### src/rtl/rn_rcv_ctrl_pkg.sv
// Shared defaults for the rename flush-recovery sequencer.
// The logical register width matches the 32-entry RAT used by the default core.
package rn_rcv_ctrl_pkg;

   // Logical register address width of the default core.
   localparam int RN_LRF_AW_DEFAULT = 5;

   // Four RAT entries are restored per walk cycle.
   localparam int RN_P_RESTORE_DEFAULT = 2;

   // Width of the completed-recovery statistics counter.
   localparam int RN_STAT_W_DEFAULT = 16;

endpackage

### src/rtl/rn_rcv_ctrl.sv
// Flush-recovery sequencer for the rename stage.
// After a flush it holds rename, waits for commit to drain, walks the
// arch-to-spec RAT copy one group per cycle, then pulses free-list rollback
// and busytable clear. A flush at any point restarts the sequence.
module rn_rcv_ctrl
    import rn_rcv_ctrl_pkg::*;
#(
    parameter int CONFIG_LRF_AW          = RN_LRF_AW_DEFAULT,
    parameter int CONFIG_P_RESTORE_WIDTH = RN_P_RESTORE_DEFAULT,
    parameter int CONFIG_STAT_W          = RN_STAT_W_DEFAULT
)
(
    input  logic                     clk,
    input  logic                     rst_n,
    input  logic                     flush,
    input  logic                     cmt_idle,
    output logic                     rn_hold,
    output logic                     rat_rst_we,
    output logic [CONFIG_LRF_AW-1:0] rat_rst_base,
    output logic                     fl_rollback,
    output logic                     bt_clear,
    output logic                     rcv_busy,
    output logic                     rcv_done,
    output logic [CONFIG_STAT_W-1:0] rcv_cnt
);

    localparam int CNT_W = CONFIG_LRF_AW - CONFIG_P_RESTORE_WIDTH;
    localparam logic [CNT_W-1:0] CNT_LAST = '1;
    localparam logic [CONFIG_STAT_W-1:0] STAT_SAT = '1;

    typedef enum logic [1:0] {
        S_IDLE  = 2'd0,
        S_DRAIN = 2'd1,
        S_WALK  = 2'd2,
        S_DONE  = 2'd3
    } state_t;

    state_t                   r_state;
    state_t                   w_state_nxt;
    logic [CNT_W-1:0]         r_cnt;
    logic [CONFIG_STAT_W-1:0] r_rcv_cnt;
    logic                     w_flush;

    // A flush seen while reset is asserted must not raise any output.
    assign w_flush = flush & rst_n;

    // State, walk counter and statistics counter with synchronous reset.
    always_ff @(posedge clk) begin
        if (!rst_n) begin
            r_state   <= S_IDLE;
            r_cnt     <= '0;
            r_rcv_cnt <= '0;
        end else begin
            r_state <= w_state_nxt;
            if (w_flush || (r_state != S_WALK)) begin
                r_cnt <= '0;
            end else begin
                r_cnt <= r_cnt + 1'b1;
            end
            if ((r_state == S_DONE) && !w_flush && (r_rcv_cnt != STAT_SAT)) begin
                r_rcv_cnt <= r_rcv_cnt + 1'b1;
            end
        end
    end

    // Next-state selection; a flush anywhere restarts at DRAIN.
    always_comb begin
        w_state_nxt = r_state;
        if (w_flush) begin
            w_state_nxt = S_DRAIN;
        end else begin
            case (r_state)
                S_IDLE:  w_state_nxt = S_IDLE;
                S_DRAIN: w_state_nxt = cmt_idle ? S_WALK : S_DRAIN;
                S_WALK:  w_state_nxt = (r_cnt == CNT_LAST) ? S_DONE : S_WALK;
                S_DONE:  w_state_nxt = S_IDLE;
                default: w_state_nxt = S_IDLE;
            endcase
        end
    end

    // Moore outputs from the registered state, with flush gating the pulses.
    always_comb begin
        rn_hold      = w_flush | (r_state != S_IDLE);
        rcv_busy     = (r_state != S_IDLE);
        rat_rst_we   = 1'b0;
        rat_rst_base = '0;
        fl_rollback  = 1'b0;
        bt_clear     = 1'b0;
        rcv_done     = 1'b0;
        case (r_state)
            S_WALK: begin
                rat_rst_we   = ~w_flush;
                rat_rst_base = {r_cnt, {CONFIG_P_RESTORE_WIDTH{1'b0}}};
            end
            S_DONE: begin
                fl_rollback = ~w_flush;
                bt_clear    = ~w_flush;
                rcv_done    = ~w_flush;
            end
            default: begin
                rat_rst_we = 1'b0;
            end
        endcase
    end

    assign rcv_cnt = r_rcv_cnt;

endmodule

### config.mk
export PLATFORM = asap7
export DESIGN_NAME = rn_rcv_ctrl
export DESIGN_NICKNAME = d
export VERILOG_FILES = /design/src/rtl/rn_rcv_ctrl_pkg.sv /design/src/rtl/rn_rcv_ctrl.sv
export SDC_FILE = /design/constraint.sdc
export NUM_CORES = 1
export LEC_CHECK = 0
export BUFFER_PORTS_ARGS = -buffer_cell BUFx4_ASAP7_75t_R
export CORE_ASPECT_RATIO = 1.75
export CORE_MARGIN = 1.2
export CORE_UTILIZATION = 55
export CORNER = TC
export DETAILED_ROUTE_END_ITERATION = 8
export HOLD_SLACK_MARGIN = 10.0
export PLACE_DENSITY = 0.79
export SLEW_MARGIN = 10
export SYNTH_ARGS = -nofsm -noshare
export SYNTH_HDL_FRONTEND = slang
export SYNTH_SLANG_ARGS = --single-unit
export TNS_END_PERCENT = 20
### constraint.sdc
# times in ps, capacitances in fF
create_clock -name clk -period 453 [get_ports clk]
set_input_delay 90.6 -clock clk [delete_from_list [all_inputs] [get_ports clk]]
set_output_delay 90.6 -clock clk [all_outputs]
set_load 2 [all_outputs]
==> run summary, run 1 <==
status - completed
most used cell, CP - INVx1
Layout Cells excl Fill - 219
Hold Fails Final Rpt - 0
Ports - 31
fmax - 3080 MHz
DIE AREA - 66.2 um^2
clk sink count - 21
final net count - 170
Layout area overhead - 22.4%
Slew HR - 67.8%
CP Class - flip-flop to output port
register area share after synthesis - 34.7%
Max-cap violations - 0
Post-Route WL - 328 um
Setup Buffers After CTS - 0
FF+latch count, synth - 21
via count - 1298
Fin Clk Skew - 4.31 ps
PortBufs - 28
syn avg cell area - 0.125 um^2
H-Tree Level Count - 1
global route total overflow - 0
critical path peak fanout - 5
Total GRT Usage - 6.37%
GPL Wtd Cong - 0.494
post-synthesis cell area - 17.7 um^2
Worst-Margin Slew - 103 ps
final setup fails - 0
crit share post-route - 71.6%
Sum Neg Setup Slack - 0 ps
Resized cells post-CTS - 0
first-pass GRT wire length - 543 um
WP buf/inv - 3
Pre-antenna DRT Iters - 4
Max Slew Vio Count - 0
share of layout cells above drive strength 1 - 40.6%
DPL Wire Length - 263 um
CP required - 362 ps
Tmin final - 324 ps
DP Cell Count - 215
Die H - 9.90 um
Root Buffer Master - BUFx2
DRC Markers - 0
buffers from clock root to sink, at most - 2
kind of cell adding the most delay to the critical path - flip-flops
ant diodes - 0
P_leak - 20.7 nW
CTS tree - built
Filler cells - 169
vias in the first global route - 1265
core box area - 30.7 um^2
clock latency on the worst-skew pair - 48 ps
worst-path cell chain - INVx1 > NAND2x1 > INVx1 > OA21x2 > BUFx4
Synth Warn # - 1
Yosys cell types - 31
Synth top area share - 34.7%
Core Rows - 27
vias per cell - 5.93
initial DRC count - 47
# hold bufs at CTS - 0
main area contributors after synthesis - DFFHQNx1, OA211x2, INVx1
drt wl/cell - 1.50 um
ys flop type - DFFHQNx1
Syn Inst Count - 141
post-route ant nets - 0
Initial Utilization - 57.6%
die width - 6.68 um
Worst setup SP type - flip-flop
RSZ-0062 raised after global routing - no
critical path arrival - 234 ps
VDD IR max - 1.42 mV
Crit. End Element - output port
pin count of the biggest net entering global routing - 20
Hold Path Class - flip-flop to flip-flop
Max stage delay on crit path - 74 ps
Async SR Flop Fraction - 0%
Clk pin slew, worst setup/hold paths - 35 ps
CP max-delay cell - DFFHQNx1
PwrDens - 4010 mW/mm^2
cell taking the most area after synthesis - DFFHQNx1
number of buffers created by CTS - 3
[cell usage after synthesis, types with 2 or more instances]
library cell / n
OA211x2: 12
OAI21x1: 2
AO21x1: 5
BUFx2: 6
AND4x1: 2
OR2x2: 6
NAND2x1: 6
INVx1: 24
AO31x2: 4
AOI21x1: 2
AND3x1: 5
DFFHQNx1: 21
NOR3x1: 4
AND2x2: 5
NOR2x1: 7
OR3x1: 10
OR5x1: 3
OR4x1: 3
BUFx6f: 2
[cell type report]
cell class	count	area (um^2)	share of cell area [%]
Multi-Input combinational cell	86	9.64	44.6
Sequential cell	21	6.12	28.3
Timing Repair Buffer	28	2.86	13.2
Tap cell	54	1.57	7.28
Inverter	24	1.05	4.86
Clock buffer	4	0.292	1.35
Tie cell	2	0.0875	0.405
[per-stage QoR]
step / util (%) / hold WS [ps] / area, um^2 / worst slack [ps] / power [mW]
final: 70.4 / 55.7 / 21.6 / 129 / 0.0867
after global routing: 70.4 / 59.3 / 21.6 / 119 / 0.0880
after CTS: 70.4 / 56.3 / 21.6 / 128 / 0.0866
after detailed placement: 69.5 / 57.7 / 21.3 / 135 / 0.0630
after global placement: 69.5 / 56.5 / 21.3 / 138 / 0.0630
after floorplan: - / 54.7 / 17.7 / 155 / 0.0615
[state kept, by name, summed over array words and instances (netlist names)]
name	cells
r_cnt	3
r_state	2
rcv_cnt	16
[placed cells by master (no fill, tap or decap), types with 3 or more instances in the layout]
cell type  instances
AO21x1             5
NAND2x1            6
INVx1             24
BUFx4             28
OR5x1              3
OA211x2           12
AND3x1             5
DFFHQNx1          21
OR2x2              6
NOR2x1             7
AO31x2             4
OR4x1              3
BUFx2              4
AND2x2             5
OR3x1             10
NOR3x1             4
[routing by layer]
metal / wire (um) / up-vias / GRT usage, % / part of all wire, %
M2: 107 / 669 / 12.2 / 33
M5: 15 / 0 / 2.82 / 4.6
M1: - / 529 / - / -
M7: 0 / - / 0 / 0
M3: 181 / 77 / 14.0 / 55
M4: 23 / 23 / 1.64 / 7.0
M6: 0 / 0 / 0 / 0
[power by group]
part           total, mW  internal, mW  switching [mW]
clock             0.0262       0.00904          0.0171
sequential        0.0552        0.0546        0.000512
combinational    0.00535       0.00247         0.00287
[path summary, 6_finish.rpt]
path,from,slack (ps),to,depth (start not counted)
worst max-delay path,r_state[1],129,rat_rst_we,5
worst min-delay path,rcv_cnt[3],56,rcv_cnt[3],1
worst min register to register,rcv_cnt[3],56,rcv_cnt[3],1
worst max register to register,rcv_cnt[0],175,rcv_cnt[14],4
[kinds of logic (layout without fill, tap and decap cells)]
kind of cell / Yosys count / after routing / synth area share (%)
AND/OR/NAND/NOR: 54 / 54 / 30.0
buffers and inverters: 33 / 56 / 10.6
AO/OA/AOI/OAI: 31 / 31 / 23.7
XOR/XNOR: 1 / 1 / 0.908
other: 1 / 2 / 0.248
flip-flops: 21 / 21 / 34.7
No activity file was read; power rests on OpenSTA's default activity.
==> run 2, diff against run 1 <==
--- a/config.mk
+++ b/config.mk
@@ -8,11 +8,11 @@
 export BUFFER_PORTS_ARGS = -buffer_cell BUFx4_ASAP7_75t_R
 export CORE_ASPECT_RATIO = 1.75
 export CORE_MARGIN = 1.2
-export CORE_UTILIZATION = 55
+export CORE_UTILIZATION = 49
 export CORNER = TC
 export DETAILED_ROUTE_END_ITERATION = 8
 export HOLD_SLACK_MARGIN = 10.0
-export PLACE_DENSITY = 0.79
+export PLACE_DENSITY = 0.74
 export SLEW_MARGIN = 10
 export SYNTH_ARGS = -nofsm -noshare
 export SYNTH_HDL_FRONTEND = slang
==> constraint.sdc (replaced) <==
# times in ps, capacitances in fF
create_clock -name clk -period 269 [get_ports clk]
set_input_delay 53.8 -clock clk [delete_from_list [all_inputs] [get_ports clk]]
set_output_delay 53.8 -clock clk [all_outputs]
set_load 2 [all_outputs]
==> run summary, run 2 (same netlist as run 1, synthesis figures left out) <==
status - completed
Net Sw Power - 0.0356 mW
PwrDens - 6830 mW/mm^2
final core utilization - 69.3%
Post-Route WL - 372 um
final net count - 187
Ports - 31
PortBufs - 28
buffers from clock root to sink, at most - 2
Area after DPL - 22.7 um^2
die width - 6.94 um
M3 wire len - 215 um
Layout area overhead - 32.8%
switch share - 22.2%
Die H - 10.3 um
crit share post-route - 99.5%
P_leak - 24.6 nW
share of layout cells above drive strength 1 - 48.4%
Slew HR - 79.9%
H-Tree Level Count - 1
critical path peak fanout - 5
fmax - 3740 MHz
Clk pin slew, worst setup/hold paths - 36 ps
most common cell after layout, fill and taps aside - BUFx4
Worst setup SP type - flip-flop
ant diodes - 0
Worst-Margin Slew - 64.4 ps
commonest cells after routing, fill and taps aside - BUFx4, INVx1, DFFHQNx1, BUFx3, OA211x2
Largest register FFs - 16
first-pass GRT wire length - 609 um
pre-CTS setup slack - 15.3 ps
vias per cell - 5.74
DR WL M4 - 21 um
clk sink count - 21
global route total overflow - 0
CP Class - flip-flop to output port
Initial Utilization - 52.2%
Max-cap violations - 0
drt wl/cell - 1.56 um
Total GRT Usage - 6.35%
DPL Wire Length - 305 um
Layout Cell Area excl Fill - 23.5 um^2
M2 wire length - 123 um
pin count of the biggest net entering global routing - 19
Final WS setup - 1.35 ps
via count - 1366
Max Slew Vio Count - 0
Comb pwr share - 7.3%
Hold Fails Final Rpt - 0
Root Buffer Master - BUFx2
Pre-antenna DRT Iters - 4
CP required - 215 ps
critical path arrival - 214 ps
CTS tree - built
Clock Power Share - 35.0%
RSZ-0062 raised after global routing - yes
initial DRC count - 16
Sequential Power Share - 57.7%
P_int - 0.125 mW
Fin Clk Skew - 4.29 ps
Hold Path Class - input pin to flip-flop
core box area - 33.9 um^2
DRC Markers - 0
GPL Wtd Cong - 0.512
number of buffers created by CTS - 3
final setup fails - 0
Crit. End Element - output port
Core Rows - 28
clock latency on the worst-skew pair - 48 ps
post-route ant nets - 0
vias in the first global route - 1414
DIE AREA - 71.8 um^2
VDD IR max - 3.70 mV
Tmin final - 268 ps
==> run 2: changes by cell type in the layout (fill, tap and decap cells not counted), sizes merged <==
cell	delta
BUF	+17
==> run 2: layout make-up <==
| class | instances | area (um^2) |
|---|---|---|
| clock buffers | 4 | 0.423 |
| well taps | 56 | 1.63 |
| flip-flops and latches | 21 | 6.12 |
| inverters | 24 | 1.09 |
| fillers | 198 | 10.4 |
| multi-input cells | 86 | 9.70 |
| tie cells | 2 | 0.0875 |
| repair buffers | 45 | 4.42 |
==> run 2: worst paths after layout <==
check	startpoint	to	slack [ps]	cells past startpoint
worst min register to register	rcv_cnt[3]	rcv_cnt[3]	56	1
worst max register to register	r_state[1]	rcv_cnt[12]	10	6
worst max-delay path	r_state[1]	rat_rst_we	1	5
worst min-delay path	cmt_idle	r_state[0]	36	3
==> run 2: power by group through the flow <==
stage	Combinational [mW]	Clock (mW)	Sequential [mW]
4_1_cts	0.0112	0.0567	0.0925
3_3_place_gp	0.0106	0	0.0967
2_1_floorplan	0.00649	0	0.0970
3_5_place_dp	0.0108	0	0.0967
6_report	0.0117	0.0561	0.0924
5_1_grt	0.0122	0.0588	0.0924
==> run 2: worst max-delay path, cell delays in order (launching register included) <==
cell and delay (ps):
DFFHQNx1 78, INVx2 21, NAND2x2 21, INVx2 10, OA21x2 19, BUFx6f 18
==> run 2: repair_timing <==
item,CTS,global route
setup buffers,1,1
hold buffers,0,0
endpoints found under the setup margin,7,4
resized for setup,5,3
pin swaps,3,1
==> run 2: through the flow <==
stage          std cells  power [mW]  hold WS [ps]  setup TNS (ps)
6_report             238       0.160          36.0               0
4_1_cts              237       0.160          34.9               0
5_1_grt              238       0.163          33.9           -12.9
2_1_floorplan        142       0.103          54.7               0
3_3_place_gp         232       0.107          56.5               0
3_5_place_dp         232       0.107          57.7               0
==> run 2: metal layers <==
layer,vias up,part of all wire [%],global-route usage [%]
M2,723,33,11.2
M4,22,5.6,1.95
M7,-,0,0
M1,563,-,-
M5,0,3.2,2.21
M6,0,0,0
M3,58,58,14.9
==> run 3, diff against run 2 <==
--- a/config.mk
+++ b/config.mk
@@ -12,7 +12,7 @@
 export CORNER = TC
 export DETAILED_ROUTE_END_ITERATION = 8
 export HOLD_SLACK_MARGIN = 10.0
-export PLACE_DENSITY = 0.74
+export PLACE_DENSITY_LB_ADDON = 0.1
 export SLEW_MARGIN = 10
 export SYNTH_ARGS = -nofsm -noshare
 export SYNTH_HDL_FRONTEND = slang
==> run summary, run 3 (same netlist as run 1, synthesis figures left out) <==
CTS tree - built
PortBufs - 28
clock latency on the worst-skew pair - 48 ps
buffers from clock root to sink, at most - 2
commonest cells after routing, fill and taps aside - BUFx4, INVx1, DFFHQNx1, BUFx3, OA211x2
M2 Use GR - 10.8%
Filler cells - 193
core box area - 33.9 um^2
# hold bufs at CTS - 0
vias in the first global route - 1395
GR peak layer - M3
share of layout cells above drive strength 1 - 49.2%
Hold Fails Final Rpt - 0
global route total overflow - 0
final setup fails - 0
die width - 6.94 um
DPL Wire Length - 296 um
DP Cell Count - 233
most common cell after layout, fill and taps aside - BUFx4
WP buf/inv - 3
Largest register FFs - 16
DIE AREA - 71.8 um^2
vias per cell - 5.65
post-route ant nets - 0
Hold Path Class - input pin to flip-flop
Crit. End Element - output port
Die H - 10.3 um
first-pass GRT wire length - 585 um
Tmin final - 266 ps
Final WS setup - 2.97 ps
crit share post-route - 98.9%
Initial Utilization - 52.2%
kind of cell adding the most delay to the critical path - flip-flops
worst-path cell chain - BUFx3 > OR3x1 > INVx1 > BUFx4f
ant diodes - 0
Layout Cells excl Fill - 241
pre-CTS setup slack - 19.2 ps
Design Power - 0.161 mW
Clk pin slew, worst setup/hold paths - 38 ps
status - completed
Layout Cell Area excl Fill - 23.7 um^2
drt wl/cell - 1.51 um
M3 Use GR - 14.4%
Max-cap violations - 0
Fin Clk Skew - 4.08 ps
CP required - 215 ps
VDD IR max - 3.34 mV
GR Util M4 - 1.78%
GPL Wtd Cong - 0.489
via count - 1361
H-Tree Level Count - 1
Post-Route WL - 363 um
clk sink count - 21
Slew HR - 80.7%
Worst setup SP type - flip-flop
Area after DPL - 22.8 um^2
Max Slew Vio Count - 0
final core utilization - 69.9%
CP max-delay cell - DFFHQNx1
DRC Markers - 0
fmax - 3760 MHz
Layout area overhead - 34.1%
Pre-antenna DRT Iters - 2
Ports - 31
initial DRC count - 34
Total GRT Usage - 6.14%
RSZ-0062 raised after global routing - yes
number of buffers created by CTS - 3
PwrDens - 6790 mW/mm^2
critical path arrival - 212 ps
Core Rows - 28
critical path peak fanout - 3
Root Buffer Master - BUFx2
Max stage delay on crit path - 70 ps
final net count - 190
Worst-Margin Slew - 61.7 ps
CP Class - flip-flop to output port
pin count of the biggest net entering global routing - 19
P_leak - 25.0 nW
==> run 3: changes by cell type in the layout (fill, tap and decap cells not counted), sizes merged <==
cell / delta
BUF: +3
==> run 3: worst paths after layout <==
check	slack, ps	startpoint	end	depth (start not counted)
worst min-delay path	34	cmt_idle	r_state[0]	3
worst max-delay path	3	r_state[1]	rat_rst_base[2]	4
worst max register to register	17	rcv_cnt[12]	rcv_cnt[4]	4
worst min register to register	56	rcv_cnt[3]	rcv_cnt[3]	1
==> run 3: power by group <==
group | internal [mW] | switching, mW | leakage, nW
registers | 0.0920 | 0.000376 | 4.60
logic | 0.00566 | 0.00614 | 19.9
clock network | 0.0271 | 0.0295 | 0.512
total | 0.125 | 0.0360 | 25.0
==> run 3: metal layers <==
metal	wire (um)	vias to the layer above	share of wire, %
M7	0	-	0
M6	0	0	0
M5	15	0	4.1
M4	20	22	5.5
M3	203	54	56
M2	123	716	34
M1	-	569	-
==> run 3: metrics by stage <==
stage                     hold WS [ps]  setup TNS [ps]
after global placement            55.7               0
after global routing              32.1           -5.59
after floorplan                   54.7               0
after CTS                         33.7           -3.02
final                             34.3               0
after detailed placement          57.9               0
==> run 3: area by class of cell <==
type,count,area [um^2],area share (%)
sequential,21,6.12,25.8
clock buffer,4,0.423,1.78
tap,56,1.63,6.89
timing repair buffer,48,4.64,19.6
multi-input combinational,86,9.70,40.9
tie,2,0.0875,0.369
inverter,24,1.09,4.62
==> run 3: worst min-delay path, cell delays in order <==
cell and delay (ps):
BUFx4 20, OA33x2 19, AOI21x1 8
==> run 3: timing repair <==
item	CTS	global route
pin swaps	2	2
setup buffers	2	2
gates resized for setup	3	3
endpoints found under the setup margin	7	3
